**src/rtl/regfile_2r1w.sv**
```systemverilog
// rtl/regfile_2r1w.sv - two-read one-write register file with per-register pending (scoreboard) bits
//
// Ports:
//   clk        in   rising-edge clock for all state
//   rst        in   synchronous active-high reset; clears data and pending bits
//   we         in   write enable
//   rd         in   write index
//   result     in   write data
//   rs, rt     in   read indices for ports A and B
//   claim      in   mark register claim_idx as pending a write
//   claim_idx  in   register to mark pending
//   a, b       out  combinational read data for ports A and B
//   a_busy     out  register rs is pending
//   b_busy     out  register rt is pending
//   regs_flat  out  stored registers, register i at [i*WIDTH +: WIDTH]
//   busy_vec   out  stored pending bit of each register
module regfile_2r1w #(
    parameter int WIDTH   = 16,
    parameter int DEPTH   = 4,
    parameter int BYPASS  = 1,
    parameter int ZERO_R0 = 0,
    localparam int AW     = (DEPTH > 2) ? $clog2(DEPTH) : 1
) (
    input  logic                   clk,
    input  logic                   rst,
    input  logic                   we,
    input  logic [AW-1:0]          rd,
    input  logic [WIDTH-1:0]       result,
    input  logic [AW-1:0]          rs,
    input  logic [AW-1:0]          rt,
    input  logic                   claim,
    input  logic [AW-1:0]          claim_idx,
    output logic [WIDTH-1:0]       a,
    output logic [WIDTH-1:0]       b,
    output logic                   a_busy,
    output logic                   b_busy,
    output logic [DEPTH*WIDTH-1:0] regs_flat,
    output logic [DEPTH-1:0]       busy_vec
);

    logic [WIDTH-1:0] regs_q    [DEPTH];
    logic [WIDTH-1:0] regs_d    [DEPTH];
    logic [WIDTH-1:0] regs_view [DEPTH];
    logic [DEPTH-1:0] busy_q;
    logic [DEPTH-1:0] busy_d;
    logic [DEPTH-1:0] busy_view;
    logic             wr_en;
    logic             claim_en;

    // Qualified write/claim: the index must name an existing register, and
    // register 0 is not writable or claimable when it is hard-wired to zero.
    // wr_en deliberately ignores rst so bypass still forwards during reset.
    always_comb begin
        wr_en    = 1'b0;
        claim_en = 1'b0;
        for (int i = 0; i < DEPTH; i++) begin
            if (rd == AW'(i)) begin
                wr_en = we;
            end
            if (claim_idx == AW'(i)) begin
                claim_en = claim;
            end
        end
        if (ZERO_R0 != 0 && rd == '0) begin
            wr_en = 1'b0;
        end
        if (ZERO_R0 != 0 && claim_idx == '0) begin
            claim_en = 1'b0;
        end
    end

    // Next state. The claim is applied after the write so that a same-edge
    // claim and write to one register leaves it pending.
    always_comb begin
        busy_d = busy_q;
        for (int i = 0; i < DEPTH; i++) begin
            regs_d[i] = regs_q[i];
            if (wr_en && rd == AW'(i)) begin
                regs_d[i] = result;
                busy_d[i] = 1'b0;
            end
            if (claim_en && claim_idx == AW'(i)) begin
                busy_d[i] = 1'b1;
            end
        end
    end

    always_ff @(posedge clk) begin
        if (rst) begin
            for (int i = 0; i < DEPTH; i++) begin
                regs_q[i] <= '0;
            end
            busy_q <= '0;
        end else begin
            for (int i = 0; i < DEPTH; i++) begin
                regs_q[i] <= regs_d[i];
            end
            busy_q <= busy_d;
        end
    end

    // Visible stored state: forced to zero while reset is asserted, and
    // register 0 masked when hard-wired, so nothing undefined leaks out.
    always_comb begin
        busy_view = rst ? '0 : busy_q;
        for (int i = 0; i < DEPTH; i++) begin
            regs_view[i] = rst ? '0 : regs_q[i];
        end
        if (ZERO_R0 != 0) begin
            regs_view[0] = '0;
            busy_view[0] = 1'b0;
        end
    end

    always_comb begin
        regs_flat = '0;
        for (int i = 0; i < DEPTH; i++) begin
            regs_flat[i*WIDTH +: WIDTH] = regs_view[i];
        end
    end

    assign busy_vec = busy_view;

    // Read ports. An index with no matching register falls through to zero.
    always_comb begin
        a      = '0;
        b      = '0;
        a_busy = 1'b0;
        b_busy = 1'b0;
        for (int i = 0; i < DEPTH; i++) begin
            if (rs == AW'(i)) begin
                a      = regs_view[i];
                a_busy = busy_view[i];
            end
            if (rt == AW'(i)) begin
                b      = regs_view[i];
                b_busy = busy_view[i];
            end
        end
        if (BYPASS != 0 && wr_en) begin
            if (rd == rs) begin
                a      = result;
                a_busy = 1'b0;
            end
            if (rd == rt) begin
                b      = result;
                b_busy = 1'b0;
            end
        end
    end

endmodule

```
**config.mk**
```make
export PLATFORM = ihp-sg13g2
export DESIGN_NAME = regfile_2r1w
export DESIGN_NICKNAME = d
export VERILOG_FILES = /design/src/rtl/regfile_2r1w.sv
export SDC_FILE = /design/constraint.sdc
export NUM_CORES = 1
export LEC_CHECK = 0
export BUFFER_PORTS_ARGS = -buffer_cell sg13g2_buf_2
export CORE_MARGIN = 17
export CORE_UTILIZATION = 28
export CTS_CLUSTER_DIAMETER = 80
export DETAILED_ROUTE_END_ITERATION = 10
export GPL_TIMING_DRIVEN = 0
export PLACE_DENSITY_LB_ADDON = 0.3
export SYNTH_ARGS = -nofsm -noshare
export SYNTH_HDL_FRONTEND = slang
export SYNTH_SLANG_ARGS = --single-unit
```
**constraint.sdc**
```tcl
create_clock -name clk -period 2.2 [get_ports clk]
set_clock_uncertainty 0.05 [all_clocks]
set_input_delay 0.66 -clock clk [delete_from_list [all_inputs] [get_ports clk]]
set_output_delay 0.66 -clock clk [all_outputs]
set_load 0.02 [all_outputs]
```
== Yosys cells after proc, flatten, opt, wreduce, memory -nomap -nowiden ==
Memory sizes are Yosys's and may differ from the RTL's.
Cells that the tools add are included.

* Equal/unequal tests: 14
* Muxes and demuxes: 56
* Bitwise gates (word level): 4
* Reduce and logical (&&, ||, !) cells: 16

{| class="wikitable"
|+ Operators with widths
! operator !! number
|-
| 16-bit 2-to-1 mux || 24
|-
| 1-bit 2-to-1 mux || 31
|-
| 2-bit == test (second input constant) || 8
|-
| 2-bit by 1-bit == test with 1-bit output (second input constant) || 4
|-
| 1-bit logical AND || 8
|-
| 2-bit zero test || 4
|-
| 2-bit nonzero test || 4
|-
| 2-bit == test || 2
|-
| 4-bit 2-to-1 mux || 1
|-
| 1-bit bitwise OR || 4
|}

* Output and inout port bits: 102
* Register bits after elaboration: 4
* Input bits: 28
* Memories kept: 1
* RAM bits: 64

{| class="wikitable"
|+ Memories
! memory !! depth !! bits a word !! read ports !! clocked after memory_dff !! write ports !! RTL line !! text
|-
| regs_q || 4 || 16 || 4 || 0 || 4 || 41 || <nowiki>logic [WIDTH-1:0] regs_q [DEPTH];</nowiki>
|}

== Longest topological paths before layout ==
Gate-level depths: netlist of run 1.

* Depth in word-level cells: 8
* Mapped depth: 6

== Worst setup path after synthesis of run 1 ==
No wires, ideal clock.

* Path type: input to output
* Start: in rs[0]
* End: out a[10]
* Stages: 6
* Data arrival time: 1.272 ns
* Path slack: 0.218 ns
* Path buffers: 3
* Path through: buf_16 xnor2_1 nand3_1 buf_4 buf_16 mux2_1

* Word-level cells in the longest chain between the ends: 7

{| class="wikitable"
|+ Ends and longest elaborated chain
! what !! RTL line !! text
|-
| start, declared || 29 || <nowiki>input logic [AW-1:0] rs,</nowiki>
|-
| 2-bit zero test || 131 || <nowiki>if (rs == AW'(i)) begin</nowiki>
|-
| 16-bit 2-to-1 mux (4 in series) || 131 ||
|-
| 16-bit 2-to-1 mux || 141 || <nowiki>if (rd == rs) begin</nowiki>
|-
| 16-bit 2-to-1 mux (*) || 140 || <nowiki>if (BYPASS != 0 && wr_en) begin</nowiki>
|-
| end, declared || 33 || <nowiki>output logic [WIDTH-1:0] a,</nowiki>
|}

Mark *: on every way between the ends. The rest lies on a longest branch, timed or not.

== Final worst setup path of run 1 ==
* Start: in rt[1]
* End: out b[14]

* Word-level cells in the longest chain between the ends: 7

{| class="wikitable"
|+ Ends and longest elaborated chain
! what !! RTL line !! text
|-
| start, declared || 30 || <nowiki>input logic [AW-1:0] rt,</nowiki>
|-
| 2-bit zero test || 135 || <nowiki>if (rt == AW'(i)) begin</nowiki>
|-
| 16-bit 2-to-1 mux (4 in series) || 135 ||
|-
| 16-bit 2-to-1 mux || 145 || <nowiki>if (rd == rt) begin</nowiki>
|-
| 16-bit 2-to-1 mux (*) || 140 ||
|-
| end, declared || 34 || <nowiki>output logic [WIDTH-1:0] b,</nowiki>
|}

Marks and branches as above.

==> impl_metrics.tcl, run 1 <==
set metrics [dict create \
    antenna_found_initial 0 \
    p_int_w 0.00314 \
    synth_top_area_share_pct 37.4 \
    die_height_um 212 \
    cpLargestDelayFamily "multiplexers" \
    leakagePower_nw 1240 \
    core.rowCount 46 \
    failed_checks "max-fanout violations" \
    switching_power_w 0.000760 \
    fp.dieW_um 212 \
    path_max_fanout 5 \
    drc 0 \
    grt_pass1_vias 4511 \
    coreArea_um2 30900 \
    routed_wl_um 27600 \
    fin_nets 782 \
    p_per_area_nw_per_um2 317 \
    ant_nets 0 \
    final_cell_mix "buf_2, nor2b_1, dfrbpq_1, tiehi, a21oi_1" \
    ys_types 21 \
    dieArea_um2 45000 \
    critPathKind "in2out" \
    h-tree-depth 4 \
    slew_headroom_pct 88.4 \
    port_buffers 121 \
    path_clk_slew_ns 0.03 \
    grt_max_degree 17 \
    post_drt_wl_per_cell_um 36.1 \
    clkPwrFrac_pct 40.4 \
    viasPerCell 5.69 \
    maxCapViolCount 0 \
    numCtsBuffers 17 \
    endpoint_kind "output pin" \
    nWellTaps 0 \
    ioPinCount 130 \
    n_antenna_cell 0 \
    final_common_cell "buf_2" \
    rrSetupSlack_ns 1.58 \
    dp_hpwl_um 21700 \
    setup_violations 0 \
    path_cells "buf_16 > buf_1 > buf_2 > mux4_1 > nor2b_1 > mux2_2 > buf_8" \
    setup_slack_ns 0.0125 \
    holdWs_ns 0.273 \
    hold_class "reg2reg" \
    dr.first_iter.drc_count 227 \
    cts-root-buf "buf_8" \
    grt_usage_pct 8.16 \
    yosysTopAreaCell "dfrbpq_1" \
    initial_utilization_pct 28.8 \
    pwr-share-seq_pct 44.9 \
    ys_ff_latch 68 \
    fin_util_pct 39.9 \
    dp_worst_setup_slack_ns -0.682 \
    syn-instance-count 492 \
    clk-insertion-delay-late_ns 0.29 \
    worst_pin_slew_ns 0.291 \
    syn_avg_cell_area_um2 18.1 \
    gp_congestion 0.534 \
    dr.pass1.iters 4 \
    synth_area_leaders "dfrbpq_1, mux4_1, nor2b_1" \
    cp.required_ns 1.49 \
    worstPathArrival_ns 1.48 \
    p_comb_share_pct 14.7 \
    grt_pass1_wl_um 38900 \
    switching_share_pct 19.5 \
    synth_area_um2 8900 \
    critical-path-max-stage-delay_ns 0.24 \
    crit_path_start_kind "input port" \
    area_growth_syn_to_layout_pct 38.5 \
    critPathSlowestCell "mux4_1" \
    cts_sinks 68 \
    finalHoldViolCount 0 \
    finalMaxSlewViolations 0 \
    rsz0062_at_grt "true" \
    cp_num_buf_inv 4 \
    yosysSeqAreaShare_pct 37.4 \
    clockBufferDepth 2 \
    yosysWarningCount 1 \
    cts_tree "built" \
    fmax_ghz 0.457 \
    drive_above_1_share_pct 28.9 \
    drv_fanout 1 \
    peakVddDrop_mv 3.29 \
    fin_crit_sh_pct 99.4 \
    globalRoute.totalOverflow 0 \
    vias 4350 \
    outcome "finished with violations" \
    period_needed_ns 2.19 \
]
registers in the layout, summed over array words and instances (netlist names):
register / flops
busy_q: 4
regs_q: 64
per-stage QoR:
| step | total power [W] | cells | instance area [µm²] | setup TNS (ns) |
|---|---|---|---|---|
| after floorplan | 0.00209 | 559 | 9380 | 0 |
| final | 0.00390 | 764 | 12300 | 0 |
| after detailed placement | 0.00227 | 721 | 10800 | -26.43 |
| after global routing | 0.00400 | 764 | 12300 | -0.0891 |
| after CTS | 0.00391 | 759 | 12200 | -0.147 |
| after global placement | 0.00225 | 680 | 10500 | -0.0134 |
layout make-up:
cell class | count | area [µm²]
clock inverter | 12 | 65.3
sequential | 68 | 3330
clock buffer | 17 | 749
multi-input combinational | 370 | 4820
buffer | 52 | 800
fill | 1947 | 18600
timing repair buffer | 177 | 2070
tie | 68 | 494
what timing repair did:
| item | CTS | global route |
|---|---|---|
| gates resized for setup | 77 | 32 |
| pin swaps | 5 | 5 |
| setup buffers | 10 | 7 |
| hold buffers | 0 | 0 |
| setup endpoints to repair | 74 | 85 |
kinds of logic after synthesis:
group	Yosys count	synth area share (%)
flops	68	37.4
other cells	1	0.0816
buf+inv	53	8.71
simple gates	215	21.7
mux	82	24.4
compound gates	69	7.06
xor+xnor	4	0.653
layer usage:
metal / GRT usage [%] / routed length (µm)
Metal2: 20.1 / 14300
Metal3: 13.2 / 12600
Metal4: 0 / 627
Metal5: 0 / 4
cell usage after synthesis:
| library cell | n |
|---|---|
| and3_1 | 1 |
| nand2_1 | 50 |
| nand3b_1 | 19 |
| mux2_1 | 48 |
| buf_16 | 6 |
| buf_4 | 4 |
| and2_1 | 2 |
| nand3_1 | 20 |
| buf_8 | 6 |
| nor2_1 | 1 |
| mux4_1 | 34 |
| a21oi_1 | 51 |
| nand2b_1 | 2 |
| tiehi | 1 |
| dfrbpq_1 | 68 |
| nor2b_1 | 120 |
| buf_2 | 19 |
| xnor2_1 | 4 |
| a22oi_1 | 1 |
| o21ai_1 | 17 |
| buf_1 | 18 |
final timing paths:
check,cells after the start,end,startpoint
max,7,b[14],rt[1]
min,2,regs_q[2][4]$_SDFFE_PP0P_,regs_q[2][4]$_SDFFE_PP0P_
max reg2reg,2,regs_q[1][12]$_SDFFE_PP0P_,regs_q[1][12]$_SDFFE_PP0P_
min reg2reg,2,regs_q[2][4]$_SDFFE_PP0P_,regs_q[2][4]$_SDFFE_PP0P_
worst min-delay path: cells and delay by family, from the launching register on:
family           cells  cell delay [ns]
AND/OR/NAND/NOR      1             0.04
flip-flops           1             0.19
AO/OA/AOI/OAI        1             0.05
power groups by stage:
| stage | clock network (W) | registers, W | logic [W] |
|---|---|---|---|
| 5_1_grt | 0.00164 | 0.00175 | 0.000611 |
| 4_1_cts | 0.00159 | 0.00175 | 0.000566 |
| 2_1_floorplan | 0 | 0.00176 | 0.000337 |
| 3_3_place_gp | 0 | 0.00177 | 0.000480 |
| 6_report | 0.00158 | 0.00175 | 0.000574 |
| 3_5_place_dp | 0 | 0.00177 | 0.000508 |
Power figures use the tool's default switching activity.
==> inputs of run 2 (changes only) <==
--- a/config.mk
+++ b/config.mk
@@ -7,2 +7,3 @@
 export LEC_CHECK = 0
+export ABC_CLOCK_PERIOD_IN_PS = 2200
 export BUFFER_PORTS_ARGS = -buffer_cell sg13g2_buf_2
@@ -13,3 +14,3 @@
 export GPL_TIMING_DRIVEN = 0
-export PLACE_DENSITY_LB_ADDON = 0.3
+export PLACE_DENSITY = 0.46
 export SYNTH_ARGS = -nofsm -noshare
--- a/constraint.sdc
+++ b/constraint.sdc
@@ -4,2 +4,2 @@
 set_output_delay 0.66 -clock clk [all_outputs]
-set_load 0.02 [all_outputs]
+set_load 0.005 [all_outputs]
==> run 2 against run 1 <==
- the run ends with max-fanout violations, negative setup slack unresolved
- register-to-register slack gained 0.02 ns
- final cell count fell by 0.26%
- non-clock buffer count is 2 lower
- global-route usage rose by 0.37 points
- hold slack hardly changed
- sequential power barely moved
- combinational power fell by 7.1%
==> impl_metrics.tcl, run 2 (synthesis results as in run 1) <==
set metrics [dict create \
    outcome "finished with violations" \
    failed_checks "max-fanout violations, negative setup slack" \
    n_antenna_cell 0 \
    gp_congestion 0.539 \
    rsz0062_at_grt "true" \
    power_w 0.00386 \
    rrSetupSlack_ns 1.60 \
    largest-register "regs_q" \
    area_growth_syn_to_layout_pct 37.1 \
    p_per_area_nw_per_um2 316 \
    vias 4364 \
    setup_violations 2 \
    path_cells "buf_16 > buf_16 > xnor2_1 > nand3_1 > buf_8 > buf_16 > buf_16 > mux2_1 > buf_2" \
    globalRoute.totalOverflow 0 \
    viasPerCell 5.73 \
    timing.rr.start "regs_q[1][10]$_SDFFE_PP0P_" \
    clk-insertion-delay-late_ns 0.30 \
    drv_fanout 1 \
    top_regs "regs_q x64, busy_q x4" \
    worst_pin_slew_ns 0.313 \
    setup_tns_ns -0.0290 \
    setup_slack_ns -0.0289 \
    cpLargestDelayFamily "buffers and inverters" \
    h-tree-depth 4 \
    antenna_found_initial 0 \
    post_dp_cell_area_um2 10800 \
    path_max_fanout 8 \
    critical-path-max-stage-delay_ns 0.16 \
    maxCapViolCount 0 \
    crit_path_start_kind "input port" \
    critPathKind "in2out" \
    path_depth 9 \
    period_needed_ns 2.23 \
    drc 0 \
    crit_start "rd[1]" \
    crit_end "b[14]" \
    dr.first_iter.drc_count 198 \
    peakVddDrop_mv 26.9 \
    critPathSlowestCell "mux2_1" \
    final_area_um2 12200 \
    final_cell_mix "buf_2, nor2b_1, dfrbpq_1, tiehi, a21oi_1" \
    nWellTaps 0 \
    grt_usage_pct 8.53 \
    ant_nets 0 \
    die_height_um 212 \
    hold_buffers 0 \
    cts-root-buf "buf_8" \
    finalMaxSlewViolations 0 \
    finalHoldViolCount 0 \
    worstPathArrival_ns 1.52 \
    r2r_end "regs_q[1][10]$_SDFFE_PP0P_" \
    hold_class "reg2reg" \
    dp_hpwl_um 22900 \
    leakagePower_nw 1250 \
    fin_crit_sh_pct 101 \
    dp_worst_setup_slack_ns -0.718 \
    numCtsBuffers 17 \
    slew_headroom_pct 87.5 \
    fmax_ghz 0.449 \
    cts_sinks 68 \
    port_buffers 121 \
    grt_pass1_wl_um 40400 \
    core.rowCount 46 \
    routed_wl_um 28600 \
    fin_util_pct 39.5 \
    crit_path_frequent_cell "buf_16" \
    cts_tree "built" \
    final_common_cell "buf_2" \
    coreArea_um2 30900 \
    largest_reg_flops 64 \
    dieArea_um2 45000 \
    drive_above_1_share_pct 27.7 \
    grt_max_degree 17 \
    cp.required_ns 1.49 \
    endpoint_kind "output pin" \
    clockBufferDepth 2 \
    ioPinCount 130 \
    path_clk_slew_ns 0.03 \
    initial_utilization_pct 28.8 \
    worst_r2r_path_depth 2 \
    post_drt_wl_per_cell_um 37.6 \
    fp.dieW_um 212 \
    cp_num_buf_inv 6 \
    dr.pass1.iters 4 \
    grt_pass1_vias 4693 \
    fin_nets 780 \
]
## run 2: area by class of cell
class	count	area, µm²
fill	1956	18700
buffer	52	811
clock buffer	17	749
timing repair buffer	175	1950
sequential	68	3330
clock inverter	12	65.3
multi-input combinational	370	4800
tie	68	494
## run 2: routing by layer
metal | global-route usage, % | routed length, µm | part of all wire [%]
Metal2 | 20.5 | 14500 | 51
Metal5 | 0 | 0 | 0
Metal4 | 0.294 | 952 | 3.3
Metal3 | 14.1 | 13100 | 46
## run 2: through the flow
step	hold slack, ns	cells
after CTS	0.275	763
after floorplan	0.240	559
after global routing	0.289	762
after global placement	0.257	680
final	0.273	762
after detailed placement	0.268	722
## run 2: worst min path at each step
stage,startpoint,to,cells past startpoint
4_1_cts,regs_q[2][4]$_SDFFE_PP0P_,regs_q[2][4]$_SDFFE_PP0P_,2
2_1_floorplan,busy_q[2]$_SDFFE_PP0P_,busy_q[2]$_SDFFE_PP0P_,2
3_3_place_gp,regs_q[3][14]$_SDFFE_PP0P_,regs_q[3][14]$_SDFFE_PP0P_,2
3_5_place_dp,regs_q[2][4]$_SDFFE_PP0P_,regs_q[2][4]$_SDFFE_PP0P_,2
5_1_grt,regs_q[2][6]$_SDFFE_PP0P_,regs_q[2][6]$_SDFFE_PP0P_,2
6_report,regs_q[2][8]$_SDFFE_PP0P_,regs_q[2][8]$_SDFFE_PP0P_,2
## run 2: what timing repair did
item / CTS / global route
endpoints found under the setup margin: 82 / 87
cloned: 0 / 0
setup buffers: 12 / 2
pin swaps: 7 / 4
resized for setup: 69 / 20
## run 2: where the power goes
| part | switching [W] | total, W | internal [W] |
|---|---|---|---|
| logic | 0.000232 | 0.000533 | 0.000302 |
| clock network | 0.000469 | 0.00157 | 0.00110 |
| registers | 0.0000267 | 0.00175 | 0.00173 |
| total | 0.000728 | 0.00386 | 0.00313 |
## run 2: tightest hold or removal path, cell delays in order (launching register included)
cell and delay [ns]:
dfrbpq_1 0.19, nand2_1 0.04, a21oi_1 0.05
==> inputs of run 3 (changes only) <==
- ABC_CLOCK_PERIOD_IN_PS: 2200 -> 2110
- clock period: 2.2 -> 2.11 ns (I/O delays scaled with it)
==> run 3 against run 2 <==
- the run still ends with max-fanout violations, negative setup slack unresolved
- die area unchanged
- count of clock-buffer cells in the layout unchanged
- critical endpoint unchanged
- largest power group unchanged
- hold slack about the same
- critical path depth unchanged
- clock power grew 4%
==> impl_metrics.tcl, run 3 (synthesis results as in run 1) <==
set metrics [dict create \
    dp_hpwl_um 22900 \
    routed_wl_um 28800 \
    area_growth_syn_to_layout_pct 39.2 \
    fmax_ghz 0.463 \
    r2r_end "regs_q[1][12]$_SDFFE_PP0P_" \
    fp.dieW_um 212 \
    leakagePower_nw 1240 \
    ant_nets 0 \
    crit_start "rd[1]" \
    worstHoldStart "regs_q[2][8]$_SDFFE_PP0P_" \
    grt_pass1_wl_um 40600 \
    antenna_found_initial 0 \
    die_height_um 212 \
    outcome "finished with violations" \
    dp.cells 722 \
    wl_metal2_um 14600 \
    clk-insertion-delay-late_ns 0.29 \
    worst_pin_slew_ns 0.313 \
    maxCapViolCount 0 \
    drc 0 \
    clockBufferDepth 2 \
    cp.required_ns 1.43 \
    fin_util_pct 40.1 \
    h-tree-depth 4 \
    drv_fanout 1 \
    post_drt_wl_per_cell_um 37.6 \
    setup_slack_ns -0.0515 \
    critPathKind "in2out" \
    nWellTaps 0 \
    cts_tree "built" \
    dr.pass1.iters 4 \
    holdWs_ns 0.273 \
    peakVddDrop_mv 27.4 \
    rsz0062_at_grt "true" \
    route.metal4.wl_um 936 \
    period_needed_ns 2.16 \
    finalHoldViolCount 0 \
    path_clk_slew_ns 0.03 \
    wl_metal3_um 13200 \
    path_max_fanout 8 \
    viasPerCell 5.76 \
    drive_above_1_share_pct 28.1 \
    rrSetupSlack_ns 1.51 \
    endpoint_kind "output pin" \
    timing.rr.start "regs_q[1][12]$_SDFFE_PP0P_" \
    port_buffers 121 \
    hold_buffers 0 \
    fin_crit_sh_pct 102 \
    ioPinCount 130 \
    dieArea_um2 45000 \
    hold_depth 2 \
    hold_path_end "regs_q[2][8]$_SDFFE_PP0P_" \
    grt_pass1_vias 4711 \
    final_cell_mix "buf_2, nor2b_1, dfrbpq_1, tiehi, a21oi_1" \
    largest_reg_flops 64 \
    coreArea_um2 30900 \
    top_regs "regs_q x64, busy_q x4" \
    finalMaxSlewViolations 0 \
    p_per_area_nw_per_um2 326 \
    setup_violations 28 \
    slew_headroom_pct 87.5 \
    grt_usage_pct 8.59 \
    grt_max_degree 17 \
    gp_congestion 0.539 \
    vias 4409 \
    hold_class "reg2reg" \
    fin_nets 784 \
    n_antenna_cell 0 \
    numCtsBuffers 17 \
    largest-register "regs_q" \
    initial_utilization_pct 28.8 \
    worstPathArrival_ns 1.48 \
    worst_r2r_path_depth 2 \
    cts_sinks 68 \
    cts-root-buf "buf_8" \
    core.rowCount 46 \
    dr.first_iter.drc_count 206 \
    crit_path_start_kind "input port" \
    failed_checks "max-fanout violations, negative setup slack" \
    final_common_cell "buf_2" \
    globalRoute.totalOverflow 0 \
    stdcell_count 766 \
]
run 3: cell types whose count changed in the layout (fill, tap and decap cells not counted), sizes merged:
cell | previous run | this run
buf | 244 | 248
run 3: stage by stage:
stage	worst slack, ns	cell area, µm²	TNS [ns]	total power, W
after CTS	-0.0657	12300	-0.814	0.00406
final	-0.0515	12400	-0.459	0.00404
after global placement	-0.0343	10500	-0.0801	0.00231
after floorplan	0.228	9380	0	0.00215
after detailed placement	-0.754	10800	-29.18	0.00235
after global routing	-0.112	12400	-2.51	0.00416
run 3: final cells by class:
| type | instances | area (µm²) |
|---|---|---|
| Fill cell | 1938 | 18500 |
| Multi-Input combinational cell | 370 | 4790 |
| Sequential cell | 68 | 3330 |
| Timing Repair Buffer | 178 | 2080 |
| Buffer | 53 | 873 |
| Clock buffer | 17 | 749 |
| Tie cell | 68 | 494 |
| Clock inverter | 12 | 65.3 |
run 3: critical path: stages:
cell     delay, ns
buf_16        0.06
buf_16        0.07
xnor2_1       0.08
nand3_1       0.13
buf_8         0.12
buf_16        0.07
buf_16        0.08
mux2_1        0.15
buf_2         0.09
run 3: layer usage:
metal | global-route usage (%) | part of all wire (%)
Metal5 | 0 | 0
Metal4 | 0.471 | 3.3
Metal3 | 14.1 | 46
Metal2 | 20.5 | 51
run 3: how the worst max path moves through the flow:
stage / to / cells past startpoint
floorplan: a[10] / 6
global placement: regs_flat[36] / 5
detailed placement: a[14] / 9
CTS: b[14] / 9
global route: b[14] / 9
finish: b[14] / 9
run 3: timing repair:
item                                    CTS  global route
cloned                                    0             0
pin swaps                                 7             5
endpoints found under the setup margin   90            82
resized for setup                        78            16
setup buffers                            13             3
run 3: report_power, final:
part           switching (W)  internal (W)
Sequential         0.0000281       0.00180
Clock               0.000483       0.00115
Combinational       0.000246      0.000331
Total               0.000758       0.00328
